===== src/rtl/multicycle_ctrl.sv =====
// Multi-cycle control sequencer for the MIPS-lite datapath.
// Steps each instruction through FETCH/DECODE/EXEC/MEM/WB. Every cycle it drives
// the datapath enables and mux selects, waits on the memory ready handshakes, and
// counts retired instructions.
module multicycle_ctrl #(
   parameter int USE_READY = 1,
   parameter int CNT_W     = 32
) (
   input  logic             clk,
   input  logic             reset,
   input  logic [5:0]       op,
   input  logic [5:0]       funct,
   input  logic             zero,
   input  logic             imem_ready,
   input  logic             dmem_ready,
   output logic             PCWr,
   output logic             IRWr,
   output logic [1:0]       PCsel,
   output logic             RFWr,
   output logic [1:0]       WRsel,
   output logic [1:0]       WDsel,
   output logic             EXTOp,
   output logic             Bsel,
   output logic [1:0]       ALUOp,
   output logic             Sll,
   output logic             LUIsel,
   output logic             DMWr,
   output logic             MDRWr,
   output logic             instr_done,
   output logic             illegal,
   output logic [CNT_W-1:0] instret,
   output logic [2:0]       state
);

   // Opcode and funct encodings
   localparam logic [5:0] OP_RTYPE = 6'b000000;
   localparam logic [5:0] OP_ORI   = 6'b001101;
   localparam logic [5:0] OP_LW    = 6'b100011;
   localparam logic [5:0] OP_SW    = 6'b101011;
   localparam logic [5:0] OP_BEQ   = 6'b000100;
   localparam logic [5:0] OP_LUI   = 6'b001111;
   localparam logic [5:0] OP_JAL   = 6'b000011;
   localparam logic [5:0] FN_ADDU  = 6'b100001;
   localparam logic [5:0] FN_SUBU  = 6'b100011;
   localparam logic [5:0] FN_SLL   = 6'b000000;
   localparam logic [5:0] FN_JR    = 6'b001000;

   // Mux select encodings
   localparam logic [1:0] PC_PLUS4 = 2'b00;
   localparam logic [1:0] PC_BR    = 2'b01;
   localparam logic [1:0] PC_JAL   = 2'b10;
   localparam logic [1:0] PC_REG   = 2'b11;
   localparam logic [1:0] WR_RT    = 2'b00;
   localparam logic [1:0] WR_RD    = 2'b01;
   localparam logic [1:0] WR_RA    = 2'b10;
   localparam logic [1:0] WD_ALU   = 2'b00;
   localparam logic [1:0] WD_MDR   = 2'b01;
   localparam logic [1:0] WD_PC    = 2'b10;
   localparam logic [1:0] ALU_ADD  = 2'b00;
   localparam logic [1:0] ALU_SUB  = 2'b01;
   localparam logic [1:0] ALU_OR   = 2'b10;

   typedef enum logic [2:0] {
      S_FETCH  = 3'd0,
      S_DECODE = 3'd1,
      S_EXEC   = 3'd2,
      S_MEM    = 3'd3,
      S_WB     = 3'd4
   } state_t;

   typedef enum logic [3:0] {
      I_ADDU, I_SUBU, I_SLL, I_JR, I_ORI, I_LW,
      I_SW, I_BEQ, I_LUI, I_JAL, I_BAD
   } instr_t;

   state_t           state_reg;
   state_t           state_next;
   logic [CNT_W-1:0] instret_reg;
   instr_t           instr;
   logic             rdy_i;
   logic             rdy_d;
   logic             retire;

   // Per-instruction ALU controls, shared by EXEC and the ALU-result WB cycle
   logic [1:0]       alu_op_dec;
   logic             bsel_dec;
   logic             extop_dec;
   logic             sll_dec;
   logic             lui_dec;

   // With the handshake disabled, memories are treated as always ready
   assign rdy_i = (USE_READY != 0) ? imem_ready : 1'b1;
   assign rdy_d = (USE_READY != 0) ? dmem_ready : 1'b1;

   // Classify the instruction held in IR
   always_comb begin
      instr = I_BAD;
      case (op)
         OP_RTYPE: begin
            case (funct)
               FN_ADDU: instr = I_ADDU;
               FN_SUBU: instr = I_SUBU;
               FN_SLL:  instr = I_SLL;
               FN_JR:   instr = I_JR;
               default: instr = I_BAD;
            endcase
         end
         OP_ORI:  instr = I_ORI;
         OP_LW:   instr = I_LW;
         OP_SW:   instr = I_SW;
         OP_BEQ:  instr = I_BEQ;
         OP_LUI:  instr = I_LUI;
         OP_JAL:  instr = I_JAL;
         default: instr = I_BAD;
      endcase
   end

   // ALU control decode: operation, B source, immediate extension, special paths
   always_comb begin
      alu_op_dec = ALU_ADD;
      bsel_dec   = 1'b0;
      extop_dec  = 1'b0;
      sll_dec    = 1'b0;
      lui_dec    = 1'b0;
      case (instr)
         I_SUBU, I_BEQ: alu_op_dec = ALU_SUB;
         I_ORI: begin
            alu_op_dec = ALU_OR;
            bsel_dec   = 1'b1;
         end
         I_LW, I_SW: begin
            bsel_dec  = 1'b1;
            extop_dec = 1'b1;
         end
         I_LUI: begin
            bsel_dec = 1'b1;
            lui_dec  = 1'b1;
         end
         I_SLL:   sll_dec = 1'b1;
         default: ;
      endcase
   end

   // State register
   always_ff @(posedge clk) begin
      if (reset) begin
         state_reg <= S_FETCH;
      end else begin
         state_reg <= state_next;
      end
   end

   // Retired-instruction counter, wraps naturally at 2^CNT_W
   always_ff @(posedge clk) begin
      if (reset) begin
         instret_reg <= '0;
      end else if (retire) begin
         instret_reg <= instret_reg + CNT_W'(1);
      end
   end

   // Next-state and datapath control outputs; reset forces every control low
   always_comb begin
      state_next = state_reg;
      retire     = 1'b0;
      PCWr       = 1'b0;
      IRWr       = 1'b0;
      PCsel      = PC_PLUS4;
      RFWr       = 1'b0;
      WRsel      = WR_RT;
      WDsel      = WD_ALU;
      EXTOp      = 1'b0;
      Bsel       = 1'b0;
      ALUOp      = ALU_ADD;
      Sll        = 1'b0;
      LUIsel     = 1'b0;
      DMWr       = 1'b0;
      MDRWr      = 1'b0;
      illegal    = 1'b0;

      case (state_reg)
         S_FETCH: begin
            IRWr = rdy_i;
            PCWr = rdy_i;
            if (rdy_i) begin
               state_next = S_DECODE;
            end
         end

         S_DECODE: begin
            case (instr)
               I_JAL: begin
                  RFWr   = 1'b1;
                  WRsel  = WR_RA;
                  WDsel  = WD_PC;
                  PCWr   = 1'b1;
                  PCsel  = PC_JAL;
                  retire = 1'b1;
               end
               I_JR: begin
                  PCWr   = 1'b1;
                  PCsel  = PC_REG;
                  retire = 1'b1;
               end
               I_BAD: begin
                  // Unsupported encodings complete as a NOP so the program keeps going
                  illegal = 1'b1;
                  retire  = 1'b1;
               end
               default: state_next = S_EXEC;
            endcase
         end

         S_EXEC: begin
            ALUOp  = alu_op_dec;
            Bsel   = bsel_dec;
            EXTOp  = extop_dec;
            Sll    = sll_dec;
            LUIsel = lui_dec;
            case (instr)
               I_BEQ: begin
                  PCWr   = zero;
                  PCsel  = PC_BR;
                  retire = 1'b1;
               end
               I_LW, I_SW:                          state_next = S_MEM;
               I_ADDU, I_SUBU, I_SLL, I_ORI, I_LUI: state_next = S_WB;
               default:                             state_next = S_FETCH;
            endcase
         end

         S_MEM: begin
            // Keep the address computation live while the memory may stall
            Bsel  = 1'b1;
            EXTOp = 1'b1;
            ALUOp = ALU_ADD;
            case (instr)
               I_SW: begin
                  DMWr = 1'b1;
                  if (rdy_d) begin
                     retire = 1'b1;
                  end
               end
               I_LW: begin
                  MDRWr = rdy_d;
                  if (rdy_d) begin
                     state_next = S_WB;
                  end
               end
               default: state_next = S_FETCH;
            endcase
         end

         S_WB: begin
            RFWr   = 1'b1;
            retire = 1'b1;
            case (instr)
               I_LW: begin
                  WRsel = WR_RT;
                  WDsel = WD_MDR;
               end
               I_ADDU, I_SUBU, I_SLL: begin
                  WRsel  = WR_RD;
                  WDsel  = WD_ALU;
                  ALUOp  = alu_op_dec;
                  Bsel   = bsel_dec;
                  EXTOp  = extop_dec;
                  Sll    = sll_dec;
                  LUIsel = lui_dec;
               end
               default: begin
                  WRsel  = WR_RT;
                  WDsel  = WD_ALU;
                  ALUOp  = alu_op_dec;
                  Bsel   = bsel_dec;
                  EXTOp  = extop_dec;
                  Sll    = sll_dec;
                  LUIsel = lui_dec;
               end
            endcase
         end

         default: state_next = S_FETCH;
      endcase

      if (retire) begin
         state_next = S_FETCH;
      end

      // Reset drops any pending write and suppresses retirement in the same cycle
      if (reset) begin
         retire  = 1'b0;
         PCWr    = 1'b0;
         IRWr    = 1'b0;
         PCsel   = PC_PLUS4;
         RFWr    = 1'b0;
         WRsel   = WR_RT;
         WDsel   = WD_ALU;
         EXTOp   = 1'b0;
         Bsel    = 1'b0;
         ALUOp   = ALU_ADD;
         Sll     = 1'b0;
         LUIsel  = 1'b0;
         DMWr    = 1'b0;
         MDRWr   = 1'b0;
         illegal = 1'b0;
      end
   end

   assign instr_done = retire;
   assign state      = reset ? 3'd0 : state_reg;
   assign instret    = reset ? '0 : instret_reg;

endmodule


===== config.mk =====
export PLATFORM = ihp-sg13g2
export DESIGN_NAME = multicycle_ctrl
export DESIGN_NICKNAME = d
export VERILOG_FILES = /design/src/rtl/multicycle_ctrl.sv
export SDC_FILE = /design/constraint.sdc
export NUM_CORES = 1
export LEC_CHECK = 0
export BUFFER_PORTS_ARGS = -buffer_cell sg13g2_buf_2
export CORE_AREA = 24 24 185 108
export DETAILED_ROUTE_END_ITERATION = 7
export DIE_AREA = 0 0 209 132
export SKIP_CTS_REPAIR_TIMING = 1
export SYNTH_ARGS = -nofsm -noshare
export SYNTH_HDL_FRONTEND = slang
export SYNTH_SLANG_ARGS = --single-unit

===== constraint.sdc =====
create_clock -name clk -period 1.5 [get_ports clk]
set_clock_uncertainty 0.15 [all_clocks]
set_input_delay 0.15 -clock clk [delete_from_list [all_inputs] [get_ports clk]]
set_output_delay 0.15 -clock clk [all_outputs]
set_load 0.01 [all_outputs]

==> reports/results.txt, run 1 <==
RSZ-0062 raised after global routing = yes
CP peak stage delay = 0.18 ns
Die width = 209 µm
Lkg Pwr = 367.3 nW
Max cap viols = 0
Synth unique cells = 31
Slew Limit Fails = 0
Buf/Inv on CP = 6
Clock Sinks = 35
Avg Inst Size Synth = 12.93 µm²
Core Area = 12760 µm²
Routability Congestion = 0.5359
Vias in the first global route = 3274
Pin count of the biggest net entering global routing = 9
CP Class = in2reg
Failing checks = negative setup slack
Number of flip-flops under the largest register name = 32
H-tree levels = 3
Ports = 71
Fin area = 7484 µm²
Synth area leaders = dfrbpq_1 34%, nor2_1 9.5%, nand3_1 6.2%, a21o_1 5.7%, a21oi_1 5.2%
Initial Util = 0.3991
Die area = 27590 µm²
Outcome = finished, violations left
Final period utilization = 1.098
Fraction of layout instances using a drive strength above 1 = 0.2472
Clock Tree Root = buf_8
Site Rows = 21
Leading area contributor after synthesis = dfrbpq_1
Post-route ant nets = 0
Initial antenna violation count = 0
Tmin final = 1.647 ns
Critical path's top delay family = compound AO/OA/AOI/OAI gates
Cts bufs inserted = 9
Drt via density = 5.351
Post-Syn Area = 5095 µm²
Hold Crit Class = in2reg
Post-Syn Instances = 394
CP Cell Sequence = buf_16 -> or3_1 -> buf_2 -> nor4_2 -> a221oi_1 -> o21ai_1 -> o21ai_1 -> buf_8 -> buf_8 -> buf_16 -> buf_8 -> a21o_1 -> a21oi_2
CTS max path bufs = 2
Via count = 3291
Gr ovfl total = 0
Most used flip-flop cell after synthesis = dfrbpq_1
First-pass GRT wire length = 19190 µm
Total track usage = 0.05809
Synth top cells by count = 67 x nor2_1, 35 x dfrbpq_1, 35 x inv_1, 35 x nand3_1, 29 x a21oi_1
Fillcell total = 745
CP endpoint kind = register
Critical path data required time = 1.40 ns
Most frequent cell after synthesis = nor2_1
Pwr/cell area = 418.5 nW/µm²
Worst-path fanout max = 8
Die H = 132 µm
Final setup vio count = 38
Rel. slew slack = 0.9043
Worst-path clk slew = 0.03 ns
Finished Layout Cells = 615
Layout area overhead = 46.90%
Total design power = 3.132 mW
Slowest cell on crit path = or3_1
DP HPWL = 10130 µm
DR DRC count = 0
Yosys top cell area share = 0.3365
ANT cells = 0
Final core utilization = 0.5864
Final setup margin = -0.1471 ns
Skew-Pair Late Insertion Delay = 0.17 ns
Layout net count = 629
Worst-Margin Slew = 0.2401 ns
Inst Count DP = 579
Worst vdd ir = 6489 µV
WL/cell = 20.87 µm
Worst setup SP type = input port
Area post-placement = 6668 µm²
Crit-path most repeated cell = buf_8
Endpoints failing hold = 0
Buffers on Ports = 70
CTS tree = done
CP arrival = 1.54 ns
Total Wirelength = 12840 µm
Synth warn = 1
DRT iter0 DRCs = 169
Drt pass-1 iters = 4
Register area share after synthesis = 0.3365
Synth Register Bits = 35
# Taps = 0
Max frequency = 607.1 MHz
Max-fanout violation count = 0
## metrics by stage
stage,TNS (ns),setup slack (ns),hold WS (ns)
after floorplan,-0.3631,-0.04774,0.1700
after global placement,-5.595,-0.1892,0.1875
after detailed placement,-6.006,-0.2046,0.1919
after CTS,-1.737,-0.1893,0.1425
after global routing,-6.355,-0.2295,0.1705
final,-3.319,-0.1471,0.1493
## cells by family after synthesis
family | after synthesis | synth area share
buffers and inverters | 62 | 0.09509
other | 1 | 0.001425
muxes | 9 | 0.03205
DFF | 35 | 0.3365
AOI/OAI and AO/OA | 70 | 0.1442
and+or+nand+nor | 215 | 0.3850
xor gates and xnor gates | 2 | 0.005698
## layout make-up
| cell class | instances | area [µm²] | area share |
|---|---|---|---|
| clock buffers | 9 | 212.3 | 0.02836 |
| clock inverters | 5 | 27.22 | 0.003636 |
| inverters | 35 | 190.5 | 0.02545 |
| multi-input cells | 296 | 3117 | 0.4165 |
| flip-flops and latches | 35 | 1718 | 0.2296 |
| tie cells | 35 | 254.0 | 0.03394 |
| repair buffers | 200 | 1965 | 0.2625 |
## tightest hold or removal path, delay by kind of cell
kind                   cells  cell delay [ns]
buffers and inverters      2             0.23
AND/OR/NAND/NOR            1             0.06
## placed cells by master (no fill, tap or decap)
master and count:
tiehi 35, nor3_2 6, buf_1 98, buf_16 3, or2_1 3, dfrbpq_2 2, nor3_1 12, nor4_2 10
nor4_1 3, or4_1 1, a22oi_1 3, dfrbpq_1 33, nand4_1 12, buf_4 3, buf_2 82, a221oi_1 2
nand3_1 35, and4_1 5, nand2_1 12, nor2_1 63, nand3b_1 2, buf_8 23, o21ai_1 13, nor2b_1 12
nor2b_2 5, or3_1 3, and2_1 12, nor2_2 4, a21o_1 23, mux2_1 9, and3_1 8, xnor2_1 2
a21oi_1 16, a21oi_2 13, nand2b_1 6, inv_1 40, and2_2 1
## metal layers
metal	GRT usage	up-vias	wire length [µm]
Metal4	0	0	416
Metal1	-	1787	-
Metal5	0	-	0
Metal2	0.1374	1431	6718
Metal3	0.09924	73	5703
## path summary, 6_finish.rpt
kind                            depth (start not counted)             from  slack, ns         endpoint
worst max register to register                          8   instret_reg[6]      -0.12  instret_reg[24]
worst min register to register                          3  instret_reg[31]       0.20  instret_reg[31]
worst max-delay path                                   13            op[3]      -0.15  instret_reg[24]
worst min-delay path                                    3            reset       0.15     state_reg[0]
## where the power goes
| group | switching (mW) | internal, mW |
|---|---|---|
| clock | 0.273 | 0.450 |
| sequential | 0.0338 | 1.32 |
| combinational | 0.475 | 0.577 |
| total | 0.781 | 2.35 |
(Power assumes the default switching activity.)
==> inputs of run 2 (changes only) <==
--- a/config.mk
+++ b/config.mk
@@ -6,9 +6,9 @@
 export NUM_CORES = 1
 export LEC_CHECK = 0
 export BUFFER_PORTS_ARGS = -buffer_cell sg13g2_buf_2
-export CORE_AREA = 24 24 185 108
+export CORE_AREA = 24 24 105 188
 export DETAILED_ROUTE_END_ITERATION = 7
-export DIE_AREA = 0 0 209 132
+export DIE_AREA = 0 0 129 212
 export SKIP_CTS_REPAIR_TIMING = 1
 export SYNTH_ARGS = -nofsm -noshare
 export SYNTH_HDL_FRONTEND = slang
==> run 2 against run 1 <==
  * The run still ends with negative setup slack unresolved
  * Wire length is 8.4% higher
  * Final cell count decreased by 0.98%
  * Via count increased by 4.1%
  * Utilization rose by 0.052 points
  * Critical path type is now in2out
  * Critical endpoint is now instr_done
==> reports/results.txt, run 2 (same netlist as run 1, synthesis figures left out) <==
Outcome = finished, violations left (unchanged)
Slowest cell on crit path = or4_1 (was or3_1)
Crit-path most repeated cell = o21ai_1 (was buf_8)
CTS max path bufs = 2 (unchanged)
Site Rows = 42 (was 21)
Worst-Margin Slew = 0.3337 ns (was 0.2401 ns)
CP Cell Sequence = buf_16 -> or3_1 -> or4_1 -> o21ai_1 -> o21ai_1 -> o21ai_1 -> buf_2 -> buf_8 -> nor2b_2 -> buf_2 (was buf_16 -> or3_1 -> buf_2 -> nor4_2 -> a221oi_1 -> o21ai_1 -> o21ai_1 -> buf_8 -> buf_8 -> buf_16 -> buf_8 -> a21o_1 -> a21oi_2)
Post-route ant nets = 0 (unchanged)
Buf/Inv on CP = 4 (was 6)
Pwr/cell area = 414.9 nW/µm² (was 418.5 nW/µm²)
Critical path data required time = 1.20 ns (was 1.40 ns)
Die width = 129 µm (was 209 µm)
Buffers on Ports = 70 (unchanged)
Die area = 27350 µm² (was 27590 µm²)
Gr ovfl total = 0 (unchanged)
Critical path's top delay family = simple AND/OR/NAND/NOR gates (was compound AO/OA/AOI/OAI gates)
Drt via density = 5.626 (was 5.351)
Skew-Pair Late Insertion Delay = 0.17 ns (about the same)
Die H = 212 µm (was 132 µm)
Via count = 3426 (was 3291)
CTS tree = done (unchanged)
Post-route Metal2 wirelength = 8058 µm (was 6718 µm)
DP HPWL = 11190 µm (was 10130 µm)
Clock Tree Root = buf_8 (unchanged)
WL/cell = 22.85 µm (was 20.87 µm)
Failing checks = negative setup slack (unchanged)
Pin count of the biggest net entering global routing = 9 (unchanged)
Endpoints failing hold = 0 (unchanged)
Worst-path fanout max = 7 (was 8)
RSZ-0062 raised after global routing = yes (unchanged)
Worst vdd ir = 3113 µV (was 6489 µV)
Tmin final = 1.699 ns (was 1.647 ns)
Initial Util = 0.3980 (was 0.3991)
Core Area = 12800 µm² (was 12760 µm²)
Total Wirelength = 13910 µm (was 12840 µm)
Vias in the first global route = 3196 (was 3274)
Hold Crit Class = in2reg (unchanged)
H-tree levels = 3 (unchanged)
Rel. slew slack = 0.8669 (was 0.9043)
Final setup vio count = 34 (was 38)
Clock Sinks = 35 (unchanged)
Drt pass-1 iters = 4 (unchanged)
CP Class = in2out (was in2reg)
Most frequent cells in the layout = 88 x buf_1, 82 x buf_2, 58 x nor2_1 (was 98 x buf_1, 82 x buf_2, 63 x nor2_1)
Worst-path clk slew = 0.03 ns (about the same)
CP peak stage delay = 0.25 ns (was 0.18 ns)
Metal4 wire length = 892 µm (was 416 µm)
Total track usage = 0.06828 (was 0.05809)
DR DRC count = 0 (unchanged)
First-pass GRT wire length = 20530 µm (was 19190 µm)
Inst Count DP = 574 (was 579)
Final setup margin = -0.1988 ns (was -0.1471 ns)
Metal3 routed WL = 4962 µm (was 5703 µm)
Ports = 71 (unchanged)
Initial antenna violation count = 0 (unchanged)
Worst setup SP type = input port (unchanged)
DRT iter0 DRCs = 270 (was 169)
Lkg Pwr = 369.0 nW (was 367.3 nW)
Routability Congestion = 0.5253 (was 0.5359)
Final core utilization = 0.5869 (was 0.5864)
Max-fanout violation count = 0 (unchanged)
ANT cells = 0 (unchanged)
Fillcell total = 748 (was 745)
CP arrival = 1.40 ns (was 1.54 ns)
Finished Layout Cells = 609 (was 615)
Fraction of layout instances using a drive strength above 1 = 0.2611 (was 0.2472)
Max frequency = 588.6 MHz (was 607.1 MHz)
Setup TNS = -2.852 ns (was -3.319 ns)
# Taps = 0 (unchanged)
Number of flip-flops under the largest register name = 32 (unchanged)
Layout net count = 623 (was 629)
Max cap viols = 0 (unchanged)
Final period utilization = 1.133 (was 1.098)
Cts bufs inserted = 9 (unchanged)
Slew Limit Fails = 0 (unchanged)
CP endpoint kind = output pin (was register)
Layout area overhead = 47.47% (was 46.90%)
Commonest non-fill, non-tap cell in the layout = buf_1 (unchanged)
Pre-CTS WS = -0.2446 ns (was -0.2046 ns)
==> run 2: cell count changes in the layout (fill, tap and decap cells not counted), moves of 5 or more <==
cell and change:
a21oi_1 +5, nor2_2 +5, nor2_1 -5, buf_1 -10
a21oi_2 -5
==> run 2: layout make-up <==
class | instances | area, µm² | area share
Clock buffer | 9 | 212.3 | 0.02825
Inverter | 35 | 190.5 | 0.02536
Tie cell | 35 | 254.0 | 0.03381
Timing Repair Buffer | 194 | 1990 | 0.2649
Sequential cell | 35 | 1720 | 0.2289
Clock inverter | 5 | 27.22 | 0.003622
Multi-Input combinational cell | 296 | 3119 | 0.4151
==> run 2: worst paths after layout <==
| path | from | to | slack, ns | cells past startpoint |
|---|---|---|---|---|
| setup / recovery | op[0] | instr_done | -0.20 | 10 |
| hold / removal | reset | state_reg[0] | 0.02 | 2 |
| setup reg to reg | instret_reg[5] | instret_reg[29] | -0.17 | 10 |
| hold reg to reg | instret_reg[31] | instret_reg[31] | 0.20 | 3 |
==> run 2: power by group <==
group / switching, mW / total, mW / internal [mW]
Sequential: 0.0361 / 1.36 / 1.32
Clock: 0.276 / 0.726 / 0.450
Combinational: 0.470 / 1.03 / 0.561
Total: 0.782 / 3.12 / 2.33
==> run 2: metal layers <==
layer   vias up  part of all wire  track usage
Metal5        -                 0            0
Metal4        0             0.064     0.003506
Metal3      128              0.36      0.08643
Metal2     1518              0.58       0.1944
Metal1     1780                 -            -
==> run 2: per-stage QoR <==
| stage | hold WS [ns] | power [mW] | area, µm² |
|---|---|---|---|
| after floorplan | 0.1700 | 1.847 | 5380 |
| after global placement | 0.1869 | 2.071 | 6541 |
| after detailed placement | 0.1955 | 2.083 | 6541 |
| after CTS | 0.004181 | 2.817 | 6780 |
| after global routing | 0.005407 | 3.263 | 7513 |
| final | 0.01842 | 3.117 | 7513 |
==> inputs of run 3 (changes only) <==
--- a/config.mk
+++ b/config.mk
@@ -9,7 +9,9 @@
 export CORE_AREA = 24 24 105 188
 export DETAILED_ROUTE_END_ITERATION = 7
 export DIE_AREA = 0 0 129 212
+export REMOVE_ABC_BUFFERS = 1
 export SKIP_CTS_REPAIR_TIMING = 1
 export SYNTH_ARGS = -nofsm -noshare
 export SYNTH_HDL_FRONTEND = slang
 export SYNTH_SLANG_ARGS = --single-unit
+export TNS_END_PERCENT = 10
==> run 3 against run 2 <==
  * Highest routed layer unchanged
  * Clock-buffer cell count unchanged
  * Die area unchanged
  * Flip-flop and latch count did not move
  * Cell area fell by 3.0%
  * The run still ends with negative setup slack unresolved
  * Final cell count up 0.16%
==> reports/results.txt, run 3 (same netlist as run 1, synthesis figures left out) <==
DRT iter0 DRCs = 207 (was 270)
Reg-to-reg slack, setup = -0.10 ns (was -0.17 ns)
WL/cell = 22.70 µm (was 22.85 µm)
Post-route ant nets = 0 (unchanged)
Total track usage = 0.06843 (was 0.06828)
ANT cells = 0 (unchanged)
Cts bufs inserted = 9 (unchanged)
Site Rows = 42 (unchanged)
Die area = 27350 µm² (unchanged)
Ports = 71 (unchanged)
Tmin final = 1.649 ns (was 1.699 ns)
Initial antenna violation count = 0 (unchanged)
Final period utilization = 1.099 (was 1.133)
Layout area overhead = 43.02% (was 47.47%)
Finished Layout Cells = 610 (was 609)
Rel. slew slack = 0.8998 (was 0.8669)
Final core utilization = 0.5692 (was 0.5869)
H-tree levels = 3 (unchanged)
Final setup margin = -0.1489 ns (was -0.1988 ns)
Buffers on Ports = 70 (unchanged)
Via count = 3440 (was 3426)
Slowest cell on crit path = or3_1 (was or4_1)
CP peak stage delay = 0.22 ns (was 0.25 ns)
Number of flip-flops under the largest register name = 32 (unchanged)
# Taps = 0 (unchanged)
Gr ovfl total = 0 (unchanged)
Slew Limit Fails = 0 (unchanged)
Drt via density = 5.639 (was 5.626)
Max frequency = 606.5 MHz (was 588.6 MHz)
Max-fanout violation count = 0 (unchanged)
Critical path's top delay family = simple AND/OR/NAND/NOR gates (unchanged)
Reg2Reg Depth = 8 (was 10)
Worst setup SP type = input port (unchanged)
Routability Congestion = 0.5269 (was 0.5253)
DP HPWL = 11350 µm (was 11190 µm)
Total design power = 3.022 mW (was 3.117 mW)
Core Area = 12800 µm² (unchanged)
RSZ-0062 raised after global routing = yes (unchanged)
Worst-path clk slew = 0.03 ns (about the same)
Initial Util = 0.3980 (unchanged)
Pwr/cell area = 414.7 nW/µm² (was 414.9 nW/µm²)
Worst-path fanout max = 6 (was 7)
Max cap viols = 0 (unchanged)
CP Class = in2reg (was in2out)
Endpoints failing hold = 0 (unchanged)
Fraction of layout instances using a drive strength above 1 = 0.2164 (was 0.2611)
Hold Crit Class = in2reg (unchanged)
Outcome = finished, violations left (unchanged)
Area post-placement = 6661 µm² (was 6541 µm²)
CTS max path bufs = 2 (unchanged)
Worst vdd ir = 3832 µV (was 3113 µV)
Pin count of the biggest net entering global routing = 9 (unchanged)
Reg2Reg Capture Point = instret_reg[24] (was instret_reg[29])
Die width = 129 µm (unchanged)
Final setup vio count = 35 (was 34)
Total Wirelength = 13850 µm (was 13910 µm)
Critical path data required time = 1.41 ns (was 1.20 ns)
Failing checks = negative setup slack (unchanged)
Worst-Margin Slew = 0.2512 ns (was 0.3337 ns)
First-pass GRT wire length = 20770 µm (was 20530 µm)
CP Cell Sequence = buf_16 -> or3_1 -> or4_1 -> o21ai_1 -> o21ai_1 -> o21ai_1 -> buf_8 -> buf_1 -> buf_8 -> nand4_1 -> mux2_1 (was buf_16 -> or3_1 -> or4_1 -> o21ai_1 -> o21ai_1 -> o21ai_1 -> buf_2 -> buf_8 -> nor2b_2 -> buf_2)
CP arrival = 1.55 ns (was 1.40 ns)
CP endpoint kind = register (was output pin)
WHS Path Cells = 3 (was 2)
Lkg Pwr = 375.7 nW (was 369.0 nW)
Clock Sinks = 35 (unchanged)
Most frequent cells in the layout = 100 x buf_1, 80 x buf_2, 63 x nor2_1 (was 88 x buf_1, 82 x buf_2, 58 x nor2_1)
Skew-Pair Late Insertion Delay = 0.17 ns (about the same)
Inst Count DP = 584 (was 574)
DR DRC count = 0 (unchanged)
RR Startpoint = instret_reg[15] (was instret_reg[5])
Commonest non-fill, non-tap cell in the layout = buf_1 (unchanged)
Vias in the first global route = 3225 (was 3196)
Hold worst-path end = instret_reg[23] (was state_reg[0])
Worst hold start = reset (unchanged)
Fin area = 7287 µm² (was 7513 µm²)
Die H = 212 µm (unchanged)
Clock Tree Root = buf_8 (unchanged)
Crit-path most repeated cell = o21ai_1 (unchanged)
Buf/Inv on CP = 4 (unchanged)
CTS tree = done (unchanged)
Drt pass-1 iters = 4 (unchanged)
Layout net count = 624 (was 623)
-- run 3: routing by layer --
metal   up-vias  track usage  routed length (µm)  share of wire
Metal1     1781            -                   -              -
Metal2     1526       0.1939                8039           0.58
Metal3      133      0.08724                4932           0.36
Metal4        0     0.003673                 876          0.063
Metal5        -            0                   0              0
-- run 3: how the worst max path moves through the flow --
stage / from / to / slack [ns] / depth (start not counted)
floorplan: op[1] / instret_reg[12] / -1.26 / 7
detailed placement: op[1] / instret_reg[31] / -0.27 / 11
global route: op[3] / instret_reg[12] / -0.25 / 11
CTS: instret_reg[5] / instret_reg[31] / -0.23 / 9
finish: op[3] / instret_reg[12] / -0.15 / 11
global placement: op[3] / instret_reg[25] / -0.22 / 12
-- run 3: layout make-up --
| class | count | area [µm²] |
|---|---|---|
| Fill cell | 775 | 5516 |
| Multi-Input combinational cell | 296 | 3032 |
| Timing Repair Buffer | 195 | 1853 |
| Sequential cell | 35 | 1716 |
| Tie cell | 35 | 254.0 |
| Clock buffer | 9 | 212.3 |
| Inverter | 35 | 192.3 |
| Clock inverter | 5 | 27.22 |
-- run 3: through the flow --
step / setup WS [ns] / hold slack (ns) / TNS, ns
after floorplan: -1.260 / 0.05272 / -40.39
after global placement: -0.2234 / 0.1927 / -7.117
after detailed placement: -0.2686 / 0.2083 / -8.738
after CTS: -0.2336 / 0.1547 / -3.891
after global routing: -0.2504 / 0.1764 / -6.877
final: -0.1489 / 0.1536 / -3.190
-- run 3: where the power goes --
| group | total [mW] | internal, mW | switching, mW |
|---|---|---|---|
| sequential | 1.35 | 1.32 | 0.0232 |
| combinational | 0.958 | 0.487 | 0.470 |
| clock | 0.718 | 0.450 | 0.269 |
-- run 3: worst register-to-register path, delay by kind of cell, from the launching register on --
kind / cells / stage delay (ns)
AO/OA/AOI/OAI: 1 / 0.08
buffers and inverters: 1 / 0.14
AND/OR/NAND/NOR: 6 / 0.94
flip-flops: 1 / 0.18
